`src/rtl/frame_check.sv`:
```
// UART receive-frame checker: assembles the data word after the start bit and
// reports parity, stop and break errors per frame with saturating error counters.
module frame_check #(
    parameter int DATA_WIDTH    = 8,
    parameter int STOP_BITS     = 1,
    parameter int ERR_CNT_WIDTH = 8
) (
    input  logic                     clk_based_on_prescale,
    input  logic                     asy_reset,
    input  logic                     frame_start,
    input  logic                     sampled_data,
    input  logic                     sampled_data_valid,
    input  logic                     parity_enable,
    input  logic                     parity_type,
    input  logic                     err_count_clear,
    output logic [DATA_WIDTH-1:0]    rx_data,
    output logic                     frame_done,
    output logic                     parity_error,
    output logic                     stop_error,
    output logic                     break_detect,
    output logic                     busy,
    output logic [ERR_CNT_WIDTH-1:0] parity_err_count,
    output logic [ERR_CNT_WIDTH-1:0] stop_err_count
);

    typedef enum logic [1:0] {IDLE, DATA, PARITY, STOP} state_t;

    localparam logic [3:0]               LAST_DATA = 4'(DATA_WIDTH - 1);
    localparam logic [3:0]               LAST_STOP = 4'(STOP_BITS - 1);
    localparam logic [ERR_CNT_WIDTH-1:0] CNT_MAX   = '1;
    localparam logic [ERR_CNT_WIDTH-1:0] CNT_ONE   = ERR_CNT_WIDTH'(1);

    state_t                state, state_nxt;
    logic [3:0]            bit_cnt;
    logic [DATA_WIDTH-1:0] shift_reg;
    logic                  par_en_q, par_type_q;
    logic                  run_par;
    logic                  par_err_acc;
    logic                  stop_err_acc;
    logic                  zero_acc;
    logic                  first_stop_zero;

    logic frame_end;
    logic par_err_fin, stop_err_fin, brk_fin, fsz;

    // A frame_start in the closing cycle aborts instead of completing.
    assign frame_end    = (state == STOP) && sampled_data_valid && (bit_cnt == LAST_STOP)
                          && !frame_start;
    assign fsz          = (bit_cnt == 4'd0) ? ~sampled_data : first_stop_zero;
    assign par_err_fin  = par_en_q & par_err_acc;
    assign stop_err_fin = stop_err_acc | ~sampled_data;
    assign brk_fin      = zero_acc & fsz;

    always_ff @(posedge clk_based_on_prescale or negedge asy_reset) begin
        if (!asy_reset) state <= IDLE;
        else            state <= state_nxt;
    end

    always_comb begin
        state_nxt = state;
        if (frame_start) begin
            state_nxt = DATA;
        end else if (sampled_data_valid) begin
            case (state)
                DATA:    if (bit_cnt == LAST_DATA) state_nxt = par_en_q ? PARITY : STOP;
                PARITY:  state_nxt = STOP;
                STOP:    if (bit_cnt == LAST_STOP) state_nxt = IDLE;
                default: state_nxt = state;
            endcase
        end
    end

    always_comb begin
        busy = (state != IDLE);
    end

    always_ff @(posedge clk_based_on_prescale or negedge asy_reset) begin
        if (!asy_reset) begin
            bit_cnt <= 4'd0;
        end else if (frame_start || (state_nxt != state)) begin
            bit_cnt <= 4'd0;
        end else if (sampled_data_valid && (state != IDLE)) begin
            bit_cnt <= bit_cnt + 4'd1;
        end
    end

    always_ff @(posedge clk_based_on_prescale or negedge asy_reset) begin
        if (!asy_reset) begin
            shift_reg       <= '0;
            par_en_q        <= 1'b0;
            par_type_q      <= 1'b0;
            run_par         <= 1'b0;
            par_err_acc     <= 1'b0;
            stop_err_acc    <= 1'b0;
            zero_acc        <= 1'b0;
            first_stop_zero <= 1'b0;
        end else if (frame_start) begin
            shift_reg       <= '0;
            par_en_q        <= parity_enable;
            par_type_q      <= parity_type;
            run_par         <= 1'b0;
            par_err_acc     <= 1'b0;
            stop_err_acc    <= 1'b0;
            zero_acc        <= 1'b1;
            first_stop_zero <= 1'b0;
        end else if (sampled_data_valid) begin
            case (state)
                DATA: begin
                    shift_reg <= {sampled_data, shift_reg[DATA_WIDTH-1:1]};
                    run_par   <= run_par ^ sampled_data;
                    zero_acc  <= zero_acc & ~sampled_data;
                end
                PARITY: begin
                    par_err_acc <= sampled_data != (run_par ^ par_type_q);
                    zero_acc    <= zero_acc & ~sampled_data;
                end
                STOP: begin
                    if (bit_cnt == 4'd0) first_stop_zero <= ~sampled_data;
                    if (!sampled_data)   stop_err_acc    <= 1'b1;
                end
                default: ;
            endcase
        end
    end

    // Results are registered from the last stop sample so they line up with frame_done.
    always_ff @(posedge clk_based_on_prescale or negedge asy_reset) begin
        if (!asy_reset) begin
            rx_data      <= '0;
            frame_done   <= 1'b0;
            parity_error <= 1'b0;
            stop_error   <= 1'b0;
            break_detect <= 1'b0;
        end else begin
            frame_done <= frame_end;
            if (frame_start) begin
                parity_error <= 1'b0;
                stop_error   <= 1'b0;
                break_detect <= 1'b0;
            end else if (frame_end) begin
                rx_data      <= shift_reg;
                parity_error <= par_err_fin;
                stop_error   <= stop_err_fin;
                break_detect <= brk_fin;
            end
        end
    end

    always_ff @(posedge clk_based_on_prescale or negedge asy_reset) begin
        if (!asy_reset) begin
            parity_err_count <= '0;
            stop_err_count   <= '0;
        end else if (err_count_clear) begin
            parity_err_count <= '0;
            stop_err_count   <= '0;
        end else if (frame_end) begin
            if (par_err_fin && (parity_err_count != CNT_MAX))
                parity_err_count <= parity_err_count + CNT_ONE;
            if (stop_err_fin && (stop_err_count != CNT_MAX))
                stop_err_count <= stop_err_count + CNT_ONE;
        end
    end

endmodule
```
`config.mk`:
```
export PLATFORM = asap7
export DESIGN_NAME = frame_check
export DESIGN_NICKNAME = d
export VERILOG_FILES = /design/src/rtl/frame_check.sv
export SDC_FILE = /design/constraint.sdc
export NUM_CORES = 1
export LEC_CHECK = 0
export ABC_CLOCK_PERIOD_IN_PS = 602
export CORE_ASPECT_RATIO = 1.5
export CORE_MARGIN = 1
export CORE_UTILIZATION = 60
export CORNER = TC
export DETAILED_ROUTE_END_ITERATION = 10
export DONT_BUFFER_PORTS = 1
export PLACE_DENSITY = 0.75
export SYNTH_ARGS = -nofsm -noshare
export SYNTH_HDL_FRONTEND = slang
export SYNTH_SLANG_ARGS = --single-unit
```
`constraint.sdc`:
```
# times in ps, capacitances in fF
create_clock -name clk_based_on_prescale -period 602 [get_ports clk_based_on_prescale]
set_clock_uncertainty 10 [all_clocks]
set_input_delay 90.3 -clock clk_based_on_prescale [delete_from_list [all_inputs] [get_ports clk_based_on_prescale]]
set_output_delay 90.3 -clock clk_based_on_prescale [all_outputs]
set_load 2 [all_outputs]
```
==> results.cfg, run 1 <==
[setup_path]
critical_path.top_delay_family = flip-flops
r2r_slack_ps = 294
worst_setup_path_end_kind = flip-flop
reg2reg_to = bit_cnt[3]
crit_end = bit_cnt[3]
slowest_delay_ps = 98
path_cells = INVx1, OR3x1, OA211x2, AND4x1
cp.buffers_inverters = 1
crit_cells = 4
cp-startpoint = state[1]
arrival_ps = 336
r2r_start = state[1]
criticalPathCategory = flip-flop to flip-flop
cp_slowest_cell = DFFASRHQNx1
path_max_fanout = 12
critPathRequiredTime_ps = 630
critPathLaunchType = flip-flop
worstRegToRegCells = 4

[cts]
clock-sinks = 48
clk_pin_slew_worst_paths_ps = 41
numCtsBuffers = 5
htree_levels = 2
cts_resized = 0
cts.path.max_buffers = 2
clkLatencyLatePin_ps = 56
cts_root_buf = BUFx2
cts_tree = built

[route]
wl_per_cell_microns = 1.73
drc = 0
wl_microns = 647
drtAntennaViolNets = 0
m3_length_microns = 342
dr_wl_m4_microns = 70
wl_m2_microns = 217
via_per_inst = 6.47
top_layer = M5
vias = 2421
detail_route.first_pass.iterations = 3
drt_iter0_drc = 56

[sta]
finalCritPeriodShare = 0.511
timing.fmax_mhz = 3250
hold_slack_ps = 7.87
hold_viol_final = 0
finalSetupViolCount = 0
fin_crit_ps = 308
worst_pin_slew_ps = 219
max_slew_margin = 0.317
grt_setup_unrepaired = false
slew_violations = 0
finalSetupTns_ps = 0

[placed_design]
dpl.cell_count = 367
dpl-instance-area_sq_um = 41.1
port_buffers = 0
gp_congestion = 0.529
dp_hpwl_microns = 478

[global_routing]
grt_pass1_vias = 2312
overflow = 0
grt.total_usage = 0.0831
grt_max_degree = 49
grt_pass1_wl_mm = 1.07

[yosys]
yosys_warnings = 1
ys_seq_elements = 48
synth.area.top_cells = DFFASRHQNx1 47%, NAND2x1 5.5%, INVx1 5.0%
synth_top_flop_cell = DFFASRHQNx1
synth_top_area_frac = 0.475
yosys-top-cells-count = 48 x DFFASRHQNx1, 44 x INVx1, 24 x NAND2x1
yosysUniqueCellTypes = 35
synthCells = 263
syn_area_sq_um = 38.3
yosysSeqAreaShare = 0.475
yosysTopAreaCell = DFFASRHQNx1
synthMostInstantiatedCell = DFFASRHQNx1
avgSynthCellArea_sq_um = 0.146
synth-async-reset-ratio = 1.00

[floorplanning]
die_area_sq_um = 100
die_h_microns = 11.8
placementRows = 35
initial_utilization = 0.626
pin_count = 37
core_sq_um = 61.2
die_w_microns = 8.52

[power_and_ir_drop]
pwr_density_cell_nw_per_um2 = 2800
p_leak_nw = 25.7
ir_worst_vdd_mv = 0.909

[final_layout]
fin_nets = 313
drive_above_1_share = 0.204
synthToLayoutAreaGrowth_pct = 8.56
insertedDiodeCount = 0
final_util = 0.679
instances_no_fill = 374
design_area_sq_um = 41.6

[flow_run]
cap_violations = 0

[outcome]
status = finished clean

[hold_path]
hold_path_class = primary input to flip-flop
## per-layer routing
layer | GRT usage | vias to the layer above
M3 | 0.182 | 148
M4 | 0.0274 | 26
M1 | - | 925
M6 | 0 | 0
M5 | 0.0195 | 0
M7 | 0 | -
M2 | 0.175 | 1322
## through the flow
stage	total power, mW	setup WS [ps]
2_1_floorplan	0.0795	331
3_3_place_gp	0.0793	307
3_5_place_dp	0.0795	304
4_1_cts	0.117	296
5_1_grt	0.121	286
6_report	0.116	294
## how the worst min path moves through the flow
stage	start	endpoint	slack [ps]	depth (start not counted)
after CTS	frame_start	stop_err_acc	7	1
after global placement	stop_err_acc	stop_err_acc	50	1
after detailed placement	stop_err_acc	stop_err_acc	51	1
after global routing	frame_start	stop_err_acc	4	1
final	err_count_clear	stop_err_count[6]	8	1
after floorplan	stop_err_acc	stop_err_acc	49	1
## cell families (layout without fill, tap and decap cells)
logic type	after synthesis	count (layout)	synth area share
other	1	48	0.00114
xor gates and xnor gates	5	5	0.0209
DFF	48	48	0.475
buffers and inverters	57	51	0.0849
AOI/OAI and AO/OA	63	63	0.185
and+or+nand+nor	89	89	0.233
## placed cells by master (no fill, tap or decap), types with 2 or more instances in the layout
master       netlist  layout
AO21x1            14      14
AND4x1             6       6
NAND2x1           24      24
OA21x2            18      18
AOI21x1           10      10
INVx1             44      44
OR4x1              5       5
AND5x2             2       2
NOR2x1            12      12
OR5x1              3       3
AND4x2             4       4
OR3x1              4       4
AOI211x1           3       3
BUFx2              7       6
OA211x2           13      13
DFFASRHQNx1       48      48
AND2x2             5       5
OAI21x1            2       2
XNOR2x2            5       5
TIEHIx1            1      48
AND3x1            14      14
OR4x2              3       3
## final cells by class
class	instances	area [sq um]
Timing Repair Buffer	1	0.0729
Tie cell	48	2.10
Fill cell	330	19.6
Sequential cell	48	18.2
Clock inverter	1	0.0729
Inverter	44	1.92
Multi-Input combinational cell	157	16.8
Clock buffer	5	0.365
Tap cell	70	2.04
## power breakdown
part,total (mW),internal (mW),switching (mW)
Combinational,0.0165,0.00635,0.0101
Sequential,0.0628,0.0601,0.00266
Clock,0.0372,0.00928,0.0280
## timing repair
item | 4_1_cts | 5_1_grt
setup buffers | 0 | 0
hold buffers | 1 | 0
hold endpoints to repair | 48 | 0
Note: power is estimated with default switching activity, not from simulation.
==> inputs of run 2 (changes only) <==
--- a/config.mk
+++ b/config.mk
@@ -5,7 +5,8 @@
 export SDC_FILE = /design/constraint.sdc
 export NUM_CORES = 1
 export LEC_CHECK = 0
-export ABC_CLOCK_PERIOD_IN_PS = 602
+export ABC_AREA = 1
+export ABC_CLOCK_PERIOD_IN_PS = 310
 export CORE_ASPECT_RATIO = 1.5
 export CORE_MARGIN = 1
 export CORE_UTILIZATION = 60
==> constraint.sdc (replaced) <==
# times in ps, capacitances in fF
create_clock -name clk_based_on_prescale -period 310 [get_ports clk_based_on_prescale]
set_clock_uncertainty 10 [all_clocks]
set_input_delay 46.5 -clock clk_based_on_prescale [delete_from_list [all_inputs] [get_ports clk_based_on_prescale]]
set_output_delay 46.5 -clock clk_based_on_prescale [all_outputs]
set_load 2 [all_outputs]
==> run 2 against run 1 <==
Synthesized area rose by 3.7%; utilization rose by 2.6 points; non-clock buffer count rose by 16; largest cell class unchanged; highest routed layer unchanged.
==> results.cfg, run 2 <==
[outcome]
status = finished clean

[placed_design]
gp_congestion = 0.556
port_buffers = 0
dp_hpwl_microns = 446

[sta]
finalCritPeriodShare = 0.954
slew_violations = 0
hold_viol_final = 0
max_slew_margin = 0.271
fin_crit_ps = 296
finalSetupTns_ps = 0
grt_setup_unrepaired = false
worst_pin_slew_ps = 233
hold_slack_ps = 1.97
timing.fmax_mhz = 3380
finalSetupViolCount = 0

[final_layout]
drive_above_1_share = 0.202
fin_nets = 348
layout_common_cells = 53 x INVx1, 49 x DFFASRHQNx1, 49 x TIEHIx1, 26 x NOR2x1, 21 x OAI21x1
final_common_cell = INVx1
synthToLayoutAreaGrowth_pct = 13.6
insertedDiodeCount = 0

[hold_path]
hold_path_class = primary input to flip-flop
min_from = frame_start

[yosys]
synthMostInstantiatedCell = INVx1
synth-async-reset-ratio = 1.00
yosys_warnings = 1
yosys-top-cells-count = 53 x INVx1, 49 x DFFASRHQNx1, 26 x NOR2x1
yosysSeqAreaShare = 0.467
synth_top_flop_cell = DFFASRHQNx1
yosysUniqueCellTypes = 34
avgSynthCellArea_sq_um = 0.146
synthCells = 273
yosysTopAreaCell = DFFASRHQNx1
ys_seq_elements = 49
synth_top_area_frac = 0.467
synth.area.top_cells = DFFASRHQNx1 47%, OAI21x1 6.2%, INVx1 5.8%
syn_area_sq_um = 39.7

[cts]
cts_resized = 0
clk_pin_slew_worst_paths_ps = 40
cts_tree = built
cts_root_buf = BUFx2
cts.path.max_buffers = 2
cts_setup_buffers = 0
htree_levels = 2
clock-sinks = 49
numCtsBuffers = 5
clkLatencyLatePin_ps = 57

[setup_path]
cp_slowest_cell = DFFASRHQNx1
critPathRequiredTime_ps = 339
critPathLaunchType = flip-flop
critical_path.top_delay_family = flip-flops
criticalPathCategory = flip-flop to flip-flop
r2r_start = state[1]
path_max_fanout = 7
cp-startpoint = state[1]
path_cells = INVx4, AND3x4, NAND2x2, NOR2x2, INVx2, AOI21x1, AOI21x1, NOR2x2
worst_setup_path_end_kind = flip-flop
arrival_ps = 325
cp.buffers_inverters = 2
slowest_delay_ps = 93

[floorplanning]
die_h_microns = 12.0
pin_count = 37
placementRows = 36
initial_utilization = 0.621
core_sq_um = 64.0
die_w_microns = 8.65
die_area_sq_um = 103

[route]
drt_iter0_drc = 39
drc = 0
wl_microns = 599
vias = 2395
wl_per_cell_microns = 1.45
drtAntennaViolNets = 0
detail_route.first_pass.iterations = 2
via_per_inst = 5.80

[flow_run]
cap_violations = 0

[power_and_ir_drop]
power_frac_comb = 0.209
power_uw = 258
swShare = 0.381
p_clk_frac = 0.318
seqPwrFrac = 0.473
pwr_density_cell_nw_per_um2 = 5720
p_leak_nw = 27.7
ir_worst_vdd_mv = 1.83
intPower_uw = 160
switchingPower_uw = 98.3

[global_routing]
grt_pass1_wl_mm = 1.04
overflow = 0
grt_pass1_vias = 2359
grt.total_usage = 0.0773
grt_max_degree = 50
## run 2: cell types whose count changed after synthesis, moves of 9 or more
cell / delta
NOR2x2: +9
AND3x1: -11
NAND2x1: -11
OA211x2: -13
OAI21x1: +19
OA21x2: -13
NOR2x1: +14
INVx1: +9
## run 2: worst register-to-register path: cells and delay by family (launching register included)
kind            cells  stage delay, ps
compound gates      2              65
simple gates        4              86
flops               1              93
buf+inv             2              26
## run 2: layout make-up
cell class / instances / area, sq um
repair buffers: 17 / 1.30
flip-flops and latches: 49 / 18.6
tie cells: 49 / 2.14
multi-input cells: 156 / 17.5
well taps: 72 / 2.10
clock buffers: 7 / 0.510
clock inverters: 1 / 0.0875
fillers: 361 / 18.9
inverters: 62 / 2.95
## run 2: cell families after synthesis
| group | count (synthesis) | share of synthesized area |
|---|---|---|
| AOI/OAI and AO/OA | 67 | 0.190 |
| xor gates and xnor gates | 5 | 0.0202 |
| buffers and inverters | 67 | 0.0917 |
| DFF | 49 | 0.467 |
| other | 1 | 0.00110 |
| and+or+nand+nor | 84 | 0.230 |
## run 2: path summary, 6_finish.rpt
check                                          to  slack, ps  depth (start not counted)
worst max-delay path            stop_err_count[2]         14                          8
min in group asynchronous                state[1]         10                          1
worst min register to register       parity_error         46                          1
worst min-delay path                   bit_cnt[3]          2                          3
worst max register to register  stop_err_count[2]         14                          8
max in group asynchronous                state[0]        222                          1
## run 2: what timing repair did
| action | CTS | global route |
|---|---|---|
| hold endpoints to repair | 84 | 0 |
| hold buffers | 13 | 0 |
| setup endpoints to repair | 0 | 0 |
## run 2: layer usage
metal / routed length (microns) / vias to the layer above / track usage
M3: 318 / 113 / 0.173
M2: 203 / 1324 / 0.153
M6: 0 / 0 / 0
M4: 54 / 23 / 0.0267
M7: 0 / - / 0
M5: 22 / 0 / 0.0241
M1: - / 935 / -
## run 2: stage by stage
stage	util	worst slack, ps	std cells	instance area [sq um]
2_1_floorplan	-	31.6	321	41.8
3_3_place_gp	0.681	19.7	392	43.6
3_5_place_dp	0.681	19.8	392	43.6
4_1_cts	0.705	14.0	413	45.1
5_1_grt	0.705	4.76	413	45.1
6_report	0.705	14.2	413	45.1
## run 2: power groups by stage
stage | clock network (mW) | logic (mW) | registers [mW]
after CTS | 0.0834 | 0.0541 | 0.122
after detailed placement | 0 | 0.0453 | 0.127
after floorplan | 0 | 0.0446 | 0.126
after global placement | 0 | 0.0450 | 0.126
final | 0.0822 | 0.0539 | 0.122
after global routing | 0.0883 | 0.0572 | 0.122
==> inputs of run 3 (changes only) <==
--- a/config.mk
+++ b/config.mk
@@ -7,13 +7,12 @@
 export LEC_CHECK = 0
 export ABC_AREA = 1
 export ABC_CLOCK_PERIOD_IN_PS = 310
-export CORE_ASPECT_RATIO = 1.5
 export CORE_MARGIN = 1
 export CORE_UTILIZATION = 60
 export CORNER = TC
 export DETAILED_ROUTE_END_ITERATION = 10
 export DONT_BUFFER_PORTS = 1
-export PLACE_DENSITY = 0.75
+export PLACE_DENSITY = 0.81
 export SYNTH_ARGS = -nofsm -noshare
 export SYNTH_HDL_FRONTEND = slang
 export SYNTH_SLANG_ARGS = --single-unit
==> run 3 against run 2 <==
Utilization grew 0.34 points; count of clock-buffer cells in the layout shrank 1; combinational power is essentially flat; clock power grew 12%; routed wire length shrank 0.83%; worst hold slack lost 0.49 ps; sequential share of layout area grew 0.20 points; largest power group unchanged.
==> results.cfg, run 3 (synthesis gave the netlist of run 2 again) <==
[setup_path]
slowest_delay_ps = 92
critPathRequiredTime_ps = 340
worst_setup_path_end_kind = flip-flop
path_cells = INVx4, AND3x4, NAND2x2, NOR2x2, INVx2, AOI21x1, AOI21x1, NOR2x2
critPathLaunchType = flip-flop
path_max_fanout = 7
critical_path.top_delay_family = flip-flops
cp.buffers_inverters = 2
arrival_ps = 323
criticalPathCategory = flip-flop to flip-flop
cp_slowest_cell = DFFASRHQNx1

[floorplanning]
die_h_microns = 10.1
placementRows = 29
initial_utilization = 0.627
core_sq_um = 63.4
die_w_microns = 10.1
pin_count = 37
die_area_sq_um = 103

[sta]
hold_viol_final = 0
finalCritPeriodShare = 0.945
max_slew_margin = 0.303
worst_pin_slew_ps = 223
grt_setup_unrepaired = false
finalSetupViolCount = 0
finalSetupTns_ps = 0
timing.fmax_mhz = 3410
slew_violations = 0
layout_setup_ws_ps = 17.0
fin_crit_ps = 293

[cts]
cts_setup_buffers = 0
clkLatencyLatePin_ps = 57
clock-sinks = 49
cts_tree = built
htree_levels = 2
numCtsBuffers = 5
postCtsHoldBufs = 13
cts.path.max_buffers = 2
cts_resized = 0
clk_pin_slew_worst_paths_ps = 44
cts_root_buf = BUFx2

[route]
drtAntennaViolNets = 0
detail_route.first_pass.iterations = 3
drc = 0
vias = 2407
drt_iter0_drc = 20
via_per_inst = 6.02
wl_per_cell_microns = 1.49
wl_microns = 594

[power_and_ir_drop]
pwr_density_cell_nw_per_um2 = 5980
p_leak_nw = 28.0
ir_worst_vdd_mv = 2.14

[global_routing]
overflow = 0
grt.total_usage = 0.0761
grt_pass1_vias = 2326
m2_usage = 0.166
busiest_layer = M2
gr-usage-m3 = 0.159
grt_max_degree = 50
m4_usage = 0.0255
grt_pass1_wl_mm = 1.01

[placed_design]
dpl-instance-area_sq_um = 43.2
gp_congestion = 0.551
dpl.cell_count = 378
port_buffers = 0
place_ws_ps = 23.5
dp_hpwl_microns = 446

[final_layout]
synthToLayoutAreaGrowth_pct = 13.0
final_common_cell = INVx1
insertedDiodeCount = 0
drive_above_1_share = 0.205
final_util = 0.708
layout_common_cells = 53 x INVx1, 49 x DFFASRHQNx1, 49 x TIEHIx1, 26 x NOR2x1, 21 x OAI21x1
fin_nets = 349
instances_no_fill = 400
design_area_sq_um = 44.9

[hold_path]
hold_path_class = primary input to flip-flop

[outcome]
status = finished clean

[flow_run]
cap_violations = 0
-- run 3: cell count changes in the layout (fill, tap and decap cells not counted), sizes merged --
cell and change:
INV +1
-- run 3: per-stage QoR --
| stage | total power [mW] | hold slack (ps) |
|---|---|---|
| 2_1_floorplan | 0.170 | 15.3 |
| 3_3_place_gp | 0.171 | 16.0 |
| 3_5_place_dp | 0.172 | 16.0 |
| 4_1_cts | 0.270 | 0.314 |
| 5_1_grt | 0.279 | 0.0759 |
| 6_report | 0.269 | 1.48 |
-- run 3: area by class of cell --
class | count | area [sq um]
repair buffers | 18 | 1.37
clock inverters | 2 | 0.146
inverters | 62 | 2.95
multi-input cells | 156 | 17.5
fillers | 350 | 18.5
flip-flops and latches | 49 | 18.6
clock buffers | 6 | 0.569
tie cells | 49 | 2.14
well taps | 58 | 1.69
-- run 3: worst register-to-register path, stage by stage, from the launching register on --
cell and delay (ps):
DFFASRHQNx1 92, INVx4 15, AND3x4 34, NAND2x2 19
NOR2x2 19, INVx2 10, AOI21x1 40, AOI21x1 24
NOR2x2 13
-- run 3: metal layers --
metal	part of all wire	wire length [microns]	vias up
M7	0	0	-
M6	0	0	0
M5	0.039	23	0
M4	0.077	46	25
M3	0.52	310	92
M2	0.36	215	1353
M1	-	-	937
-- run 3: final timing paths --
path / start / endpoint / slack [ps] / cells after the start
worst max register to register: state[1] / stop_err_count[1] / 17 / 8
min in group asynchronous: asy_reset / parity_err_count[4] / 12 / 1
worst min-delay path: frame_start / bit_cnt[3] / 1 / 3
max in group asynchronous: asy_reset / shift_reg[7] / 227 / 1
worst max-delay path: state[1] / stop_err_count[1] / 17 / 8
worst min register to register: break_detect / break_detect / 45 / 1
-- run 3: power by group --
part	internal [mW]	switching, mW
clock network	0.0328	0.0595
registers	0.117	0.00506
logic	0.0185	0.0356
total	0.168	0.100
